File: src/rtl/ps2_rx_fifo.sv
// PS/2 receiver: sync + glitch-filtered scl, 11-bit frame FSM, FWFT byte FIFO.
// Latency: byte is written 1 clk after the stop-bit event; out_valid follows 1 clk later.
// Backpressure: out_valid/out_ready; a good frame arriving while full is dropped and sets sticky overflow.
module ps2_rx_fifo #(
  parameter int FIFO_DEPTH   = 8,
  parameter int FILTER_LEN   = 4,
  parameter int TIMEOUT_CYC  = 50000,
  parameter int CHECK_PARITY = 1
) (
  input  logic                        clk,
  input  logic                        rst,
  input  logic                        scl,
  input  logic                        sda,
  output logic [7:0]                  out_data,
  output logic                        out_valid,
  input  logic                        out_ready,
  output logic [$clog2(FIFO_DEPTH):0] level,
  output logic                        parity_err,
  output logic                        frame_err,
  output logic                        overflow
);

  localparam int AW = $clog2(FIFO_DEPTH);
  localparam int LW = AW + 1;
  localparam int TW = $clog2(TIMEOUT_CYC + 1);
  localparam int FW = 5;
  localparam logic [FW-1:0] FL_LAST  = FW'(FILTER_LEN - 1);
  localparam logic [TW-1:0] TO_LAST  = TW'(TIMEOUT_CYC - 1);
  localparam logic [LW-1:0] FULL_LVL = LW'(FIFO_DEPTH);

  typedef enum logic [1:0] {IDLE, DATA, PARITY, STOP} state_t;

  logic          scl_s1, scl_s2, sda_s1, sda_s2;
  logic          scl_f, scl_f_d;
  logic [FW-1:0] fcnt;
  logic          bit_evt;
  logic          sda_bit;

  state_t        state, state_n;
  logic [2:0]    bcnt;
  logic [7:0]    shreg;
  logic          par_acc;
  logic          par_bit;
  logic          par_ok;
  logic [TW-1:0] tcnt;
  logic          timeout;
  logic          push_c, parity_err_c, frame_err_c;
  logic          push_q;
  logic [7:0]    push_dat;

  logic [7:0]    mem [FIFO_DEPTH];
  logic [AW-1:0] wptr, rptr;
  logic [7:0]    last_dat;
  logic          full, pop, wr, ovf_set;

  // Two-flop synchronizers; reset to the idle-high bus level.
  always_ff @(posedge clk) begin
    if (rst) begin
      scl_s1 <= 1'b1;
      scl_s2 <= 1'b1;
      sda_s1 <= 1'b1;
      sda_s2 <= 1'b1;
    end else begin
      scl_s1 <= scl;
      scl_s2 <= scl_s1;
      sda_s1 <= sda;
      sda_s2 <= sda_s1;
    end
  end

  // scl glitch filter: level flips only after FILTER_LEN consecutive differing samples.
  always_ff @(posedge clk) begin
    if (rst) begin
      scl_f   <= 1'b1;
      scl_f_d <= 1'b1;
      fcnt    <= '0;
    end else begin
      scl_f_d <= scl_f;
      if (scl_s2 == scl_f) begin
        fcnt <= '0;
      end else if (fcnt == FL_LAST) begin
        scl_f <= scl_s2;
        fcnt  <= '0;
      end else begin
        fcnt <= fcnt + 1'b1;
      end
    end
  end

  assign bit_evt = scl_f_d & ~scl_f;
  assign sda_bit = sda_s2;
  assign par_ok  = par_acc ^ par_bit;
  assign timeout = (state != IDLE) && (tcnt == TO_LAST);

  // Frame FSM state register.
  always_ff @(posedge clk) begin
    if (rst) state <= IDLE;
    else     state <= state_n;
  end

  // Next state and per-event decisions; a bad stop bit reports as frame error only.
  always_comb begin
    state_n      = state;
    push_c       = 1'b0;
    parity_err_c = 1'b0;
    frame_err_c  = 1'b0;
    if (bit_evt) begin
      case (state)
        IDLE: begin
          if (!sda_bit) state_n = DATA;
          else          frame_err_c = 1'b1;
        end
        DATA: begin
          if (bcnt == 3'd7) state_n = PARITY;
        end
        PARITY: state_n = STOP;
        STOP: begin
          state_n = IDLE;
          if (!sda_bit) begin
            frame_err_c = 1'b1;
          end else begin
            parity_err_c = ~par_ok;
            push_c       = par_ok || (CHECK_PARITY == 0);
          end
        end
        default: state_n = IDLE;
      endcase
    end else if (timeout) begin
      state_n     = IDLE;
      frame_err_c = 1'b1;
    end
  end

  assign parity_err = parity_err_c & ~rst;
  assign frame_err  = frame_err_c & ~rst;

  // Frame datapath: shift register, parity, bit counter, inactivity timer, push stage.
  always_ff @(posedge clk) begin
    if (rst) begin
      bcnt     <= '0;
      shreg    <= '0;
      par_acc  <= 1'b0;
      par_bit  <= 1'b0;
      tcnt     <= '0;
      push_q   <= 1'b0;
      push_dat <= '0;
    end else begin
      push_q <= push_c;
      if (push_c) push_dat <= shreg;
      if (bit_evt || state == IDLE || timeout) tcnt <= '0;
      else                                     tcnt <= tcnt + 1'b1;
      if (bit_evt) begin
        case (state)
          IDLE: begin
            bcnt    <= '0;
            par_acc <= 1'b0;
          end
          DATA: begin
            shreg   <= {sda_bit, shreg[7:1]};
            par_acc <= par_acc ^ sda_bit;
            bcnt    <= bcnt + 1'b1;
          end
          PARITY:  par_bit <= sda_bit;
          default: ;
        endcase
      end
    end
  end

  assign full    = (level == FULL_LVL);
  assign pop     = out_valid & out_ready;
  assign wr      = push_q & (~full | pop);
  assign ovf_set = push_q & full & ~pop;

  // FIFO pointers, occupancy, sticky overflow and last-popped byte.
  always_ff @(posedge clk) begin
    if (rst) begin
      wptr     <= '0;
      rptr     <= '0;
      level    <= '0;
      overflow <= 1'b0;
      last_dat <= '0;
    end else begin
      if (wr) wptr <= wptr + 1'b1;
      if (pop) begin
        rptr     <= rptr + 1'b1;
        last_dat <= mem[rptr];
      end
      case ({wr, pop})
        2'b10:   level <= level + 1'b1;
        2'b01:   level <= level - 1'b1;
        default: level <= level;
      endcase
      if (ovf_set) overflow <= 1'b1;
    end
  end

  // FIFO storage; contents need no reset because out_valid guards the read.
  always_ff @(posedge clk) begin
    if (wr) mem[wptr] <= push_dat;
  end

  assign out_valid = (level != '0) & ~rst;
  assign out_data  = rst ? 8'h00 : (out_valid ? mem[rptr] : last_dat);

endmodule

File: config.mk
export PLATFORM = asap7
export DESIGN_NAME = ps2_rx_fifo
export DESIGN_NICKNAME = d
export VERILOG_FILES = /design/src/rtl/ps2_rx_fifo.sv
export SDC_FILE = /design/constraint.sdc
export NUM_CORES = 1
export LEC_CHECK = 0
export BUFFER_PORTS_ARGS = -buffer_cell BUFx4_ASAP7_75t_R
export CAP_MARGIN = 20
export CORE_MARGIN = 1.5
export CORE_UTILIZATION = 60
export CORNER = WC
export CTS_CLUSTER_DIAMETER = 40
export DETAILED_ROUTE_END_ITERATION = 8
export PLACE_DENSITY = 0.8
export REMOVE_ABC_BUFFERS = 1
export SLEW_MARGIN = 20
export SYNTH_ARGS = -nofsm -noshare
export SYNTH_HDL_FRONTEND = slang
export SYNTH_SLANG_ARGS = --single-unit
File: constraint.sdc
# times in ps, capacitances in fF
create_clock -name clk -period 1340 [get_ports clk]
set_input_delay 134 -clock clk [delete_from_list [all_inputs] [get_ports clk]]
set_output_delay 134 -clock clk [all_outputs]
set_load 2 [all_outputs]
==> summary.md, run 1 <==
The final hold violation count was 0; the global-route wire length before repair was 2.67 mm. The total power density per cell area came out at 2120 nW/um2. Buffers placed on the I/O ports in this run total 20.

The headroom to the max-slew limit came out at 27.5%. The library cell used most frequently in the layout, excluding fill and tap cells, is DFFHQNx1. In the final layout, the multi-input gates occupy 45.7 um2. For the hold-fix buffer count after cts, the log shows 0. At the pin with the least slew margin, the transition time is 232 ps.

On the final layout, the worst hold slack is 56.8 ps. After synthesis, flip-flops and latches occupy 42.7% of the total area. Post-route setup TNS: 0 ps. The clock network accounts for 50.5% of the total power. The number of vias after detailed routing was 5956; the average wire per standard cell was 2.07 um. The number of synthesis warnings is 1, and the largest clock skew in the final design is 8.40 ps.

The total global-route track usage came out at 8.44%. The run gives 125 ps as the clock latency on the worst-skew pair. The tools report the cell at the root of the clock tree as BUFx4. The worst setup path is captured at an output port. The floorplan die area was 240 um2.

Across the VDD grid, the largest voltage drop is 1.08 mV. The worst path uses 60.8% of the clock period. The completed layout was analyzed and its total power is 211 uW. The finished layout holds 801 standard cells, fillers aside. The run gives 0 as the total inserted antenna cells. Critical path start-end classification: register to output port. The number of clock buffers added by TritonCTS is 17.

The M3 routing resource usage after global routing is 17.9%, and the M2 usage in global routing is 18.1%. The post-synthesis register bit count is 137. STA puts the critical path data arrival time at 680 ps. After synthesis, the netlist uses 33 different library cells. The tools report the post-layout net count as 704. After floorplanning, the core was sized to cover 152 um2. The run gives 1.41 uW as the leakage component of the power. Averaged over all synthesized cells, the footprint is 0.129 um2. The library cells used most frequently in the layout, excluding fill and tap cells, are 136 x DFFHQNx1, 99 x NAND2x1, 69 x INVx1. The area added between synthesis and finish came out at 6.47%. The count of final max-slew check failures is 0. At the end of routability-driven placement, the weighted congestion stood at 0.586. For this run, the detailed router's first-pass iteration total came to 4.

DFFHQNx1 takes more of the synthesized area than any other cell. The mapped netlist covers 93.6 um2. M2 is the most crowded layer. Setup repair after global routing left no endpoint under its margin.

The proportion of total power due to net switching came out at 20.9%. Setup violations remaining at the end of the flow were counted as 0. Number of buffers between clock root and the deepest sink: 2. The sum of overflow across all layers after global routing came out at 0. Cells with a size suffix above 1 make up 31.2% of the layout. The die is 15.5 um tall. The time the final worst path needs with I/O delays and setup came out at 814 ps.

Entering global routing, the biggest net connects 46 pins. The number of primary I/O pins is 21, and the deepest level of the CTS H-tree is 4. The largest fanout on the critical path is 37. Ranked by total cell area, the synthesized netlist is headed by DFFHQNx1 43%, NAND2x1 9.3%, OA211x2 7.1%. The floorplan die width is 15.5 um, and the residual DRC count is 0. Post-CTS repair changed the size of 0 cells.

The worst setup path is launched from a register. Synthesis produced 724 cells. After the first detailed-routing iteration, the DRC count stood at 154. TritonCTS built the clock tree. Once the clock tree was built, the setup fixing pass inserted 0 buffers.

The count of maximum capacitance violations is 0. The flip-flop and latch area was 40.0 um2; the switching power summed over all nets was 44.1 uW. For the M4 track demand over resource, the log shows 2.31%.

For the worst setup path, the data required time is 1206 ps. The number of placement rows is 45. After detailed routing, the number of vias per cell comes to 7.44. Combinational cells account for 3.0% of the total power. In this run, placement finished with an instance count of 769. The via count of the first global-routing pass is 5542, and the number of fillers in the final layout is 726. Worst min-delay path class: input port to register.

The run finished with clean final reports. The clock sink count is 137, and the share of total power in sequential cells is 46.5%. The run gives 0 as the count of nets left with antenna violations after detail routing. Derived from the worst setup path, the maximum achievable clock frequency is 1.23 GHz.

The total wirelength of the detailed-routed design is 1.66 mm. In this run the biggest area consumer among cell types represents 42.7% of the synthesized area. The clock-pin slew of the registers on the worst-case setup and hold paths is 24 ps, and the effective utilization at floorplan is 61.8%.

After legalization and detailed placement, the total HPWL measured 1.15 mm. Cell internal power was estimated by the tool at 166 uW.
[routing by layer]
layer,vias to the layer above,part of all wire [%],wire (um)
M2,3232,37,611
M6,0,0,0
M1,2359,-,-
M5,0,2.7,45
M7,-,0,0
M4,45,7.6,126
M3,320,53,871
[worst paths after layout]
path | cells after the start | endpoint | slack (ps) | startpoint
max | 7 | out_data[6] | 526 | register
min | 2 | sda_s1$_SDFF_PP1_ | 57 | sda
max reg2reg | 6 | last_dat[6]$_SDFFE_PP0P_ | 825 | register
min reg2reg | 1 | scl_s2$_SDFF_PP1_ | 69 | scl_s1$_SDFF_PP1_
[layout make-up]
cell class                      count  share of cell area [%]
Tap cell                           90                    2.63
Clock buffer                       23                    5.14
Inverter                           70                    3.09
Multi-Input combinational cell    451                    45.9
Sequential cell                   137                    40.1
Timing Repair Buffer               21                    2.12
Clock inverter                      9                    1.04
[Yosys cell counts (all sizes together)]
library cell,count
AND3,27
OR5,5
AND2,61
AND4,7
AOI21,49
AO211,1
OAI22,8
NAND2,99
DFFHQN,137
OA211,57
OR3,44
NOR2,8
OR4,14
AO32,1
AO21,6
NAND3,1
OAI21,16
INV,70
OA22,1
AND5,2
BUF,66
AOI211,1
XNOR2,4
OR2,11
OA21,21
XOR2,6
FA,1
[critical path, stage by stage (launching register included)]
cell and delay [ps]:
DFFHQNx3 173, BUFx2 130, NAND2x1 26, OA211x2 63
OR3x1 49, NAND2x1 36, OAI22x1 24, BUFx4 52
[power by group through the flow]
stage          clock network (uW)  registers, uW  logic [uW]
2_1_floorplan                   0            101        5.18
3_3_place_gp                    0            101        6.22
3_5_place_dp                    0            101        6.28
4_1_cts                       107           98.3        6.33
5_1_grt                       110           98.3        6.57
6_report                      107           98.3        6.34
[sequential cells by signal (all words and copies together), names as in the netlist, 4 cells and up, named ones only]
signal / cells
last_dat: 8
mem: 64
shreg: 8
push_dat: 8
level: 4
tcnt: 16
fcnt: 5
[per-stage QoR]
| stage | utilization, % | setup slack [ps] | instance area [um2] |
|---|---|---|---|
| after CTS | 65.7 | 527 | 99.6 |
| after floorplan | - | 617 | 88.7 |
| after detailed placement | 61.7 | 660 | 93.5 |
| final | 65.7 | 526 | 99.6 |
| after global placement | 61.7 | 664 | 93.5 |
| after global routing | 65.7 | 506 | 99.6 |
[cell families (layout without fill, tap and decap cells)]
group / after synthesis / in the layout / share of synthesized area, %
AND/OR/NAND/NOR: 279 / 279 / 26.9
AO/OA/AOI/OAI: 161 / 161 / 20.0
flip-flops: 137 / 137 / 42.7
buffers and inverters: 136 / 123 / 8.49
XOR/XNOR: 10 / 10 / 1.71
adder cells (fa/ha/maj): 1 / 1 / 0.218
Note: power is estimated with default switching activity, not from simulation.
==> run 2, diff against run 1 <==
--- a/config.mk
+++ b/config.mk
@@ -5,14 +5,15 @@
 export SDC_FILE = /design/constraint.sdc
 export NUM_CORES = 1
 export LEC_CHECK = 0
+export ABC_AREA = 1
 export BUFFER_PORTS_ARGS = -buffer_cell BUFx4_ASAP7_75t_R
 export CAP_MARGIN = 20
 export CORE_MARGIN = 1.5
-export CORE_UTILIZATION = 60
+export CORE_UTILIZATION = 56
 export CORNER = WC
 export CTS_CLUSTER_DIAMETER = 40
 export DETAILED_ROUTE_END_ITERATION = 8
-export PLACE_DENSITY = 0.8
+export PLACE_DENSITY = 0.79
 export REMOVE_ABC_BUFFERS = 1
 export SLEW_MARGIN = 20
 export SYNTH_ARGS = -nofsm -noshare
==> constraint.sdc (replaced) <==
# times in ps, capacitances in fF
create_clock -name clk -period 670 [get_ports clk]
set_input_delay 67 -clock clk [delete_from_list [all_inputs] [get_ports clk]]
set_output_delay 67 -clock clk [all_outputs]
set_load 2 [all_outputs]
==> run 2 against run 1 <==
  * First-iteration DRC count fell by 7.8%
  * Clock power rose by 130%
  * Register-to-register slack got worse by 690 ps
  * Combinational power rose to 11 times the previous value
  * Critical path type unchanged
  * Largest power group unchanged
  * Highest routed layer unchanged
==> summary.md, run 2 <==
The floorplan die height is 16.3 um (+5.3%), and the sum of overflow across all layers after global routing is 0 (unchanged). The final critical-path setup slack came out at 58.7 ps (-467 ps). The tools report the total global-route track usage as 8.50% (+0.066 points). The quantity of I/O buffers inserted on ports came out at 20 (unchanged). The tools report the M3 routing resource usage after global routing as 17.8% (-0.084 points). The sequential element share of the synthesized area is 40.2% (-2.5 points), and the synthesized cell area is 99.3 um2 (+6.1%).

The post-synthesis register bit count is 137 (unchanged). The flip-flop count of the largest register after layout is 64 (unchanged). Final standard cell utilization of the core: 62.2% (-3.6 points).

The logs give 17 (unchanged) for the number of CTS-inserted buffers and 33 (-28%) for the pin count of the biggest net entering global routing. Total wirelength of the detailed-routed design: 1.77 mm (+7.1%). The run gives 0 (unchanged) as the residual DRC count. The deepest level of the CTS H-tree is 4 (unchanged).

The via count of the first global-routing pass is 6162 (+11%). The number of detailed-routing iterations run before antenna repair was 4 (unchanged). Synthesized netlist cell count: 790 (+9.1%). Sorting the synthesized cells by area gives the leading types as DFFHQNx1 40%, OAI21x1 13%, AO21x1 11%.

The tree is rooted in a BUFx4. The floorplan die width works out to 16.3 um (+5.3%). STA classifies the critical path endpoint as an output port. The routability congestion estimate from global placement is 0.567 (-3.3%). The top cell types in the final layout, fill and taps aside, are 137 x DFFHQNx1, 123 x AO21x1, 107 x OAI21x1. The adder-cell area share of the yosys netlist was 0.206% (-0.013 points). The signal on the critical path passes through NOR2x2 > NAND2x1 > NOR2x1 > AND2x2 > INVx2 > OAI21x1 > AND3x1 > BUFx4.

The largest delay contributor family on the critical path is simple AND/OR/NAND/NOR gates. Of the available clock period, the critical path in the final layout requires 91.2%. In the final layout, the registers with the most flip-flops are mem (64), tcnt (16).

The tools report the headroom to the max-slew limit as 29.1% (+1.6 points). STA classifies the critical path startpoint as a register. The count of nets left with antenna violations after detail routing was 0 (unchanged). The run gives 46.8% (-3.7 points) as the fraction of power consumed by the clock network.

The proportion of total power due to net switching works out to 23.2% (+2.3 points). Summed over all instances, the cell type with the most area after synthesis is DFFHQNx1. The setup slack at placement was 130 ps (-530 ps); the xor/xnor share of the synthesized area was 1.29% (-0.42 points). The portion of synthesized cell area occupied by the leading cell type is 40.2% (-2.5 points), and the total power density per cell area is 4810 nW/um2 (+130%). The depth of the worst register-to-register path is 10 (+4), and the slew of the pin with the lowest slew margin is 227 ps (-4.97 ps). The tools report the worst voltage drop across the vdd grid as 1.61 mV (+49%). The number of placement rows is 48 (+6.7%), and the final hold violation count is 0 (unchanged). For the core outline area, the log shows 172 um2 (+14%). The number of synthesis warnings is 1 (unchanged), and the count of final max-slew check failures is 0 (unchanged). TritonCTS built the clock tree. The global routing stage identified its most utilized layer as M2. Buffer count from post-CTS setup fixing: 0 (unchanged).

The worst hold margin is 5.69 ps (-51.1 ps). The total inserted antenna cells is 0 (unchanged). After synthesis, the largest family of logic cells by area is compound AO/OA/AOI/OAI gates. The largest register by flop count is mem. Critical path start-end classification: register to output port. The path class of the tightest hold or removal check is input port to register. The commonest cells after synthesis are 137 x DFFHQNx1, 123 x AO21x1, 107 x OAI21x1. The worst path required time is 603 ps (-603 ps), and the peak per-stage delay on the critical path is 114 ps (-58 ps). Derived from the worst setup path, the maximum achievable clock frequency is 1.64 GHz. The most used flip-flop cell after synthesis is DFFHQNx1.

Hold-fix buffer count after cts: 2 (+2). For the post-layout net count, the log shows 790 (+12%). The run gives 130 ps (+5 ps) as the clock latency on the worst-skew pair.

The number of primary I/O pins is 21 (unchanged), and the share of synthesized flip-flops with an asynchronous set or reset is 0% (unchanged). The number of failing setup endpoints in the final timing report is 0 (unchanged), and the cell-internal power is 394 uW (+140%). The average instance area after synthesis is 0.126 um2 (-2.8%), and the effective utilization at floorplan is 57.7% (-4.1 points). Detailed-route vias per instance: 7.22 (-2.8%).

The run gives 35 (+6.1%) as the count of unique library cells instantiated by Yosys. The global-route wire length before repair is 2.93 mm (+9.9%), and the simple-gate area share of the yosys netlist is 18.0% (-8.9 points). The number of cells on the worst hold path was 2 (unchanged); the final HPWL from detailed placement was 1.25 mm (+8.7%). The share of total power in sequential cells was 39.4% (-7.1 points); the data arrival time at the worst-slack endpoint was 544 ps (-136 ps). Among all cell types in the netlist, the one instantiated most often is DFFHQNx1. The tools report the proportion of power drawn by combinational gates as 13.9% (+11 points).

The time the final worst path needs with I/O delays and setup was 611 ps. The clock sink count is 137 (unchanged). The largest clock skew in the final design is 11.4 ps (+3.03 ps), and the largest fanout on the critical path is 6 (-84%).

The flow ran to the end, and the final reports show no timing, DRC or antenna violations. For the count of maximum capacitance violations, the log shows 0 (unchanged). For the floorplan die area, the log shows 266 um2 (+11%). The library cell used most frequently in the layout, excluding fill and tap cells, is DFFHQNx1. The number of buffer and inverter stages on the critical path is 2 (unchanged), and the number of vias after detailed routing is 6444 (+8.2%).

The M2 usage in global routing is 18.6% (+0.44 points). The average wire per standard cell works out to 1.99 um (-3.9%). Leakage component of the power: 1.42 uW (+1.1%). Post-route setup TNS: 0 ps (unchanged). The share of layout cells above drive strength 1 is 18.1% (-13 points). The number of cells upsized or downsized after cts came out at 0 (unchanged). The area fraction in compound gates after synthesis is 30.3% (+10 points), and the switching power summed over all nets is 119 uW (+170%).

The slowest stage of the critical path is the DFFHQNx1 cell. For the M4 track demand over resource, the log shows 3.01% (+0.70 points). The number of logic stages on the critical path including buffering is 8 (+1), and the area added between synthesis and finish is 7.75%. The number of buffers between clock root and the deepest sink is 2 (unchanged), and the clock-pin slew of the registers on the worst-case setup and hold paths is 23 ps (about the same).

Setup repair after global routing left no endpoint under its margin. The run gives 142 (-7.8%) as the first-iteration detailed-routing DRC count.
[run 2: area by class of cell]
type / instances / area (um2)
flip-flops and latches: 137 / 39.9
repair buffers: 34 / 3.08
fillers: 833 / 65.2
clock buffers: 28 / 6.52
inverters: 107 / 4.90
well taps: 96 / 2.80
multi-input cells: 487 / 49.5
clock inverters: 3 / 0.262
[run 2: power by group through the flow]
stage	registers [uW]	logic, uW	clock network [uW]
2_1_floorplan	210	50.9	0
3_3_place_gp	209	69.9	0
3_5_place_dp	209	70.7	0
4_1_cts	203	71.4	242
5_1_grt	203	74.7	250
6_report	203	71.3	241
[run 2: worst paths after layout]
kind,from,to,slack [ps]
worst min register to register,scl_s1$_SDFF_PP1_,scl_s2$_SDFF_PP1_,70
worst max register to register,level[2]$_SDFFE_PP0P_,level[2]$_SDFFE_PP0P_,138
worst min-delay path,rst,state[0]$_SDFFE_PP0P_,6
worst max-delay path,tcnt[0]$_SDFF_PP0_,frame_err,59
[run 2: per-layer routing]
| layer | wire, um | part of all wire (%) |
|---|---|---|
| M7 | 0 | 0 |
| M6 | 0 | 0 |
| M5 | 28 | 1.6 |
| M4 | 142 | 8.0 |
| M3 | 925 | 52 |
| M2 | 677 | 38 |
[run 2: metrics by stage]
step	instance area [um2]	instances	power, uW
3_5_place_dp	100	859	280
5_1_grt	107	892	527
6_report	107	892	515
3_3_place_gp	100	859	279
2_1_floorplan	94.3	731	261
4_1_cts	107	892	516
[run 2: logic make-up (layout without fill, tap and decap cells)]
kind of cell | Yosys count | in the layout
AND/OR/NAND/NOR | 187 | 187
flip-flops | 137 | 137
AO/OA/AOI/OAI | 291 | 291
XOR/XNOR | 8 | 8
adder cells (fa/ha/maj) | 1 | 1
buffers and inverters | 166 | 172
==> run 3, diff against run 2 <==
--- a/config.mk
+++ b/config.mk
@@ -8,7 +8,6 @@
 export ABC_AREA = 1
 export BUFFER_PORTS_ARGS = -buffer_cell BUFx4_ASAP7_75t_R
 export CAP_MARGIN = 20
-export CORE_MARGIN = 1.5
 export CORE_UTILIZATION = 56
 export CORNER = WC
 export CTS_CLUSTER_DIAMETER = 40
==> run 3 against run 2 <==
  * Register-to-register slack got worse by 14 ps
  * Global-route usage up 0.95 points
  * Sequential power hardly changed
  * First-iteration DRC count is 0.70% higher
  * Via count decreased by 1.0%
  * Count of clock-buffer cells in the layout down 1
  * Routed wire length is 2.2% lower
  * Combinational power about the same
==> summary.md, run 3 (synthesis gave the netlist of run 2 again) <==
The total global-route track usage is 9.45% (+0.95 points). In the layout the commonest cells are 137 x DFFHQNx1, 123 x AO21x1, 107 x OAI21x1. The library cell used most frequently in the layout, excluding fill and tap cells, is DFFHQNx1. The floorplan die width was 15.3 um (-6.1%); the data arrival time at the worst-slack endpoint was 558 ps (+14 ps).

The run gives 24.6% (-4.5 points) as the headroom to the max-slew limit. Time the final worst path needs with I/O delays and setup: 625 ps (+13.9 ps). The clock-pin slew of the registers on the worst-case setup and hold paths is 22 ps (about the same), and the worst path required time is 603 ps (about the same). The largest clock skew in the final design came out at 8.32 ps (-3.11 ps). Total wirelength of the detailed-routed design: 1.73 mm (-2.2%). The routability congestion estimate from global placement is 0.576 (+1.6%). The tightest min-delay check is of the input port to register type. Maximum operating frequency: 1.60 GHz (-2.2%). Setup repair after global routing left no endpoint under its margin. The number of CTS-inserted buffers was 17 (unchanged). The share of layout cells above drive strength 1 is 17.8% (-0.33 points). The number of failing setup endpoints in the final timing report is 0 (unchanged), and the number of detailed-routing iterations run before antenna repair is 4 (unchanged). The tools report the count of maximum capacitance violations as 0 (unchanged). The part of the cycle the worst path needs was 93.3% (+2.1 points).

The logs give 0 (unchanged) for the count of nets left with antenna violations after detail routing and 37 (+12%) for the pin count of the biggest net entering global routing. The largest registers in the layout are mem (64), tcnt (16). Post-route setup TNS: 0 ps (unchanged).

The final HPWL from detailed placement is 1.22 mm (-3.0%), and the first-iteration detailed-routing DRC count is 143 (+0.70%). The area added between synthesis and finish works out to 6.92%. TritonCTS built the clock tree. The logs give 49 (+2.1%) for the number of placement rows and 5972 (-3.1%) for the via count of the first global-routing pass. The run gives 56.5% (-1.2 points) as the effective utilization at floorplan. The flip-flop count of the largest register after layout is 64 (unchanged). More flip-flops sit in one register than any other, and that register is mem. Core outline area: 176 um2 (+2.1%). The total inserted antenna cells is 0 (unchanged), and the slew of the pin with the lowest slew margin is 241 ps (+14.3 ps). The count of final max-slew check failures came out at 0 (unchanged). The run gives 21 (unchanged) as the number of primary I/O pins. The sum of overflow across all layers after global routing is 0 (unchanged), and the floorplan die height is 15.3 um (-6.1%).

The clock latency on the worst-skew pair is 123 ps (-6 ps), and the largest fanout on the critical path is 18 (+12). The quantity of I/O buffers inserted on ports works out to 20 (unchanged). Floorplan die area: 235 um2 (-12%).

The cell at the root of the clock tree is BUFx4. The worst hold margin is 11.9 ps (+6.23 ps), and the final hold violation count is 0 (unchanged). The run finished with clean final reports. The tools report the number of buffers between clock root and the deepest sink as 2 (unchanged).

The residual DRC count was 0 (unchanged). The global-route wire length before repair was 2.84 mm (-2.9%). The run gives 137 (unchanged) as the clock sink count. The worst setup path is launched from a register.

The critical path is of the register to output port type. The total power density per cell area is 4620 nW/um2 (-4.0%). The tools report the endpoint kind of the worst setup timing path as an output port. The detailed-route vias per instance came out at 7.15 (-1.0%). The deepest level of the CTS H-tree came out at 4 (unchanged). The logs give 787 (-0.38%) for the post-layout net count and 0 (unchanged) for the number of cells upsized or downsized after cts. The leakage component of the power is 1.40 uW (-1.4%).

The number of vias after detailed routing was 6377 (-1.0%). The average wire per standard cell was 1.94 um (-2.2%). The worst voltage drop across the vdd grid is 2.34 mV (+46%).
==> run 3: cell types whose count changed in the layout (fill, tap and decap cells not counted) <==
cell / before / now
BUFx4f: 3 / 4
BUFx10: 19 / 18
BUFx2: 13 / 11
BUFx6f: 0 / 1
INVx3: 3 / 4
INVx5: 0 / 1
INVx1: 101 / 102
BUFx3: 1 / 0
INVx2: 3 / 2
BUFx24: 5 / 3
==> run 3: final timing paths <==
| check | startpoint | depth (start not counted) | end | slack [ps] |
|---|---|---|---|---|
| hold / removal | rst | 2 | wptr[2]$_SDFFE_PP0P_ | 12 |
| hold reg to reg | sda_s1$_SDFF_PP1_ | 1 | sda_bit$_SDFF_PP1_ | 69 |
| setup / recovery | register | 8 | out_data[5] | 45 |
| setup reg to reg | level[2]$_SDFFE_PP0P_ | 8 | mem[5][6]$_DFFE_PP_ | 124 |
==> run 3: area by class of cell <==
class	count	area, um2
flip-flops and latches	137	39.9
well taps	98	2.86
fillers	866	69.6
multi-input cells	487	49.5
repair buffers	31	2.92
clock buffers	27	5.63
clock inverters	5	0.437
inverters	107	4.88
==> run 3: per-stage QoR <==
step | instance area, um2 | instances | worst slack, ps | power, uW | util, %
after floorplan | 94.3 | 731 | 52.3 | 261 | -
after global placement | 100 | 858 | 88.6 | 279 | 56.9
after detailed placement | 100 | 858 | 73.0 | 280 | 56.9
after CTS | 106 | 892 | 46.7 | 491 | 60.4
after global routing | 106 | 892 | 27.0 | 501 | 60.4
final | 106 | 892 | 44.7 | 490 | 60.4
==> run 3: where the power goes <==
| group | switching [uW] | internal (uW) | total (uW) |
|---|---|---|---|
| clock | 76.7 | 140 | 216 |
| sequential | 3.44 | 199 | 203 |
| combinational | 38.4 | 31.9 | 71.3 |
==> run 3: repair_timing <==
item	4_1_cts	5_1_grt
setup buffers	0	0
hold buffers	2	0
hold endpoints to repair	2	0
==> run 3: critical path: stages (launching register included) <==
cell	delay [ps]
DFFHQNx1	80
INVx1	90
BUFx6f	67
AO21x1	32
AO21x1	24
AO21x1	34
AND2x2	40
AOI21x1	16
BUFx4	47
==> run 3: layer usage <==
layer,vias to the layer above,track usage (%),wire length [um]
M4,36,1.97,99
M3,272,19.9,913
M1,2575,-,-
M6,0,0,0
M2,3494,21.5,686
M5,0,2.51,33
M7,-,0,0
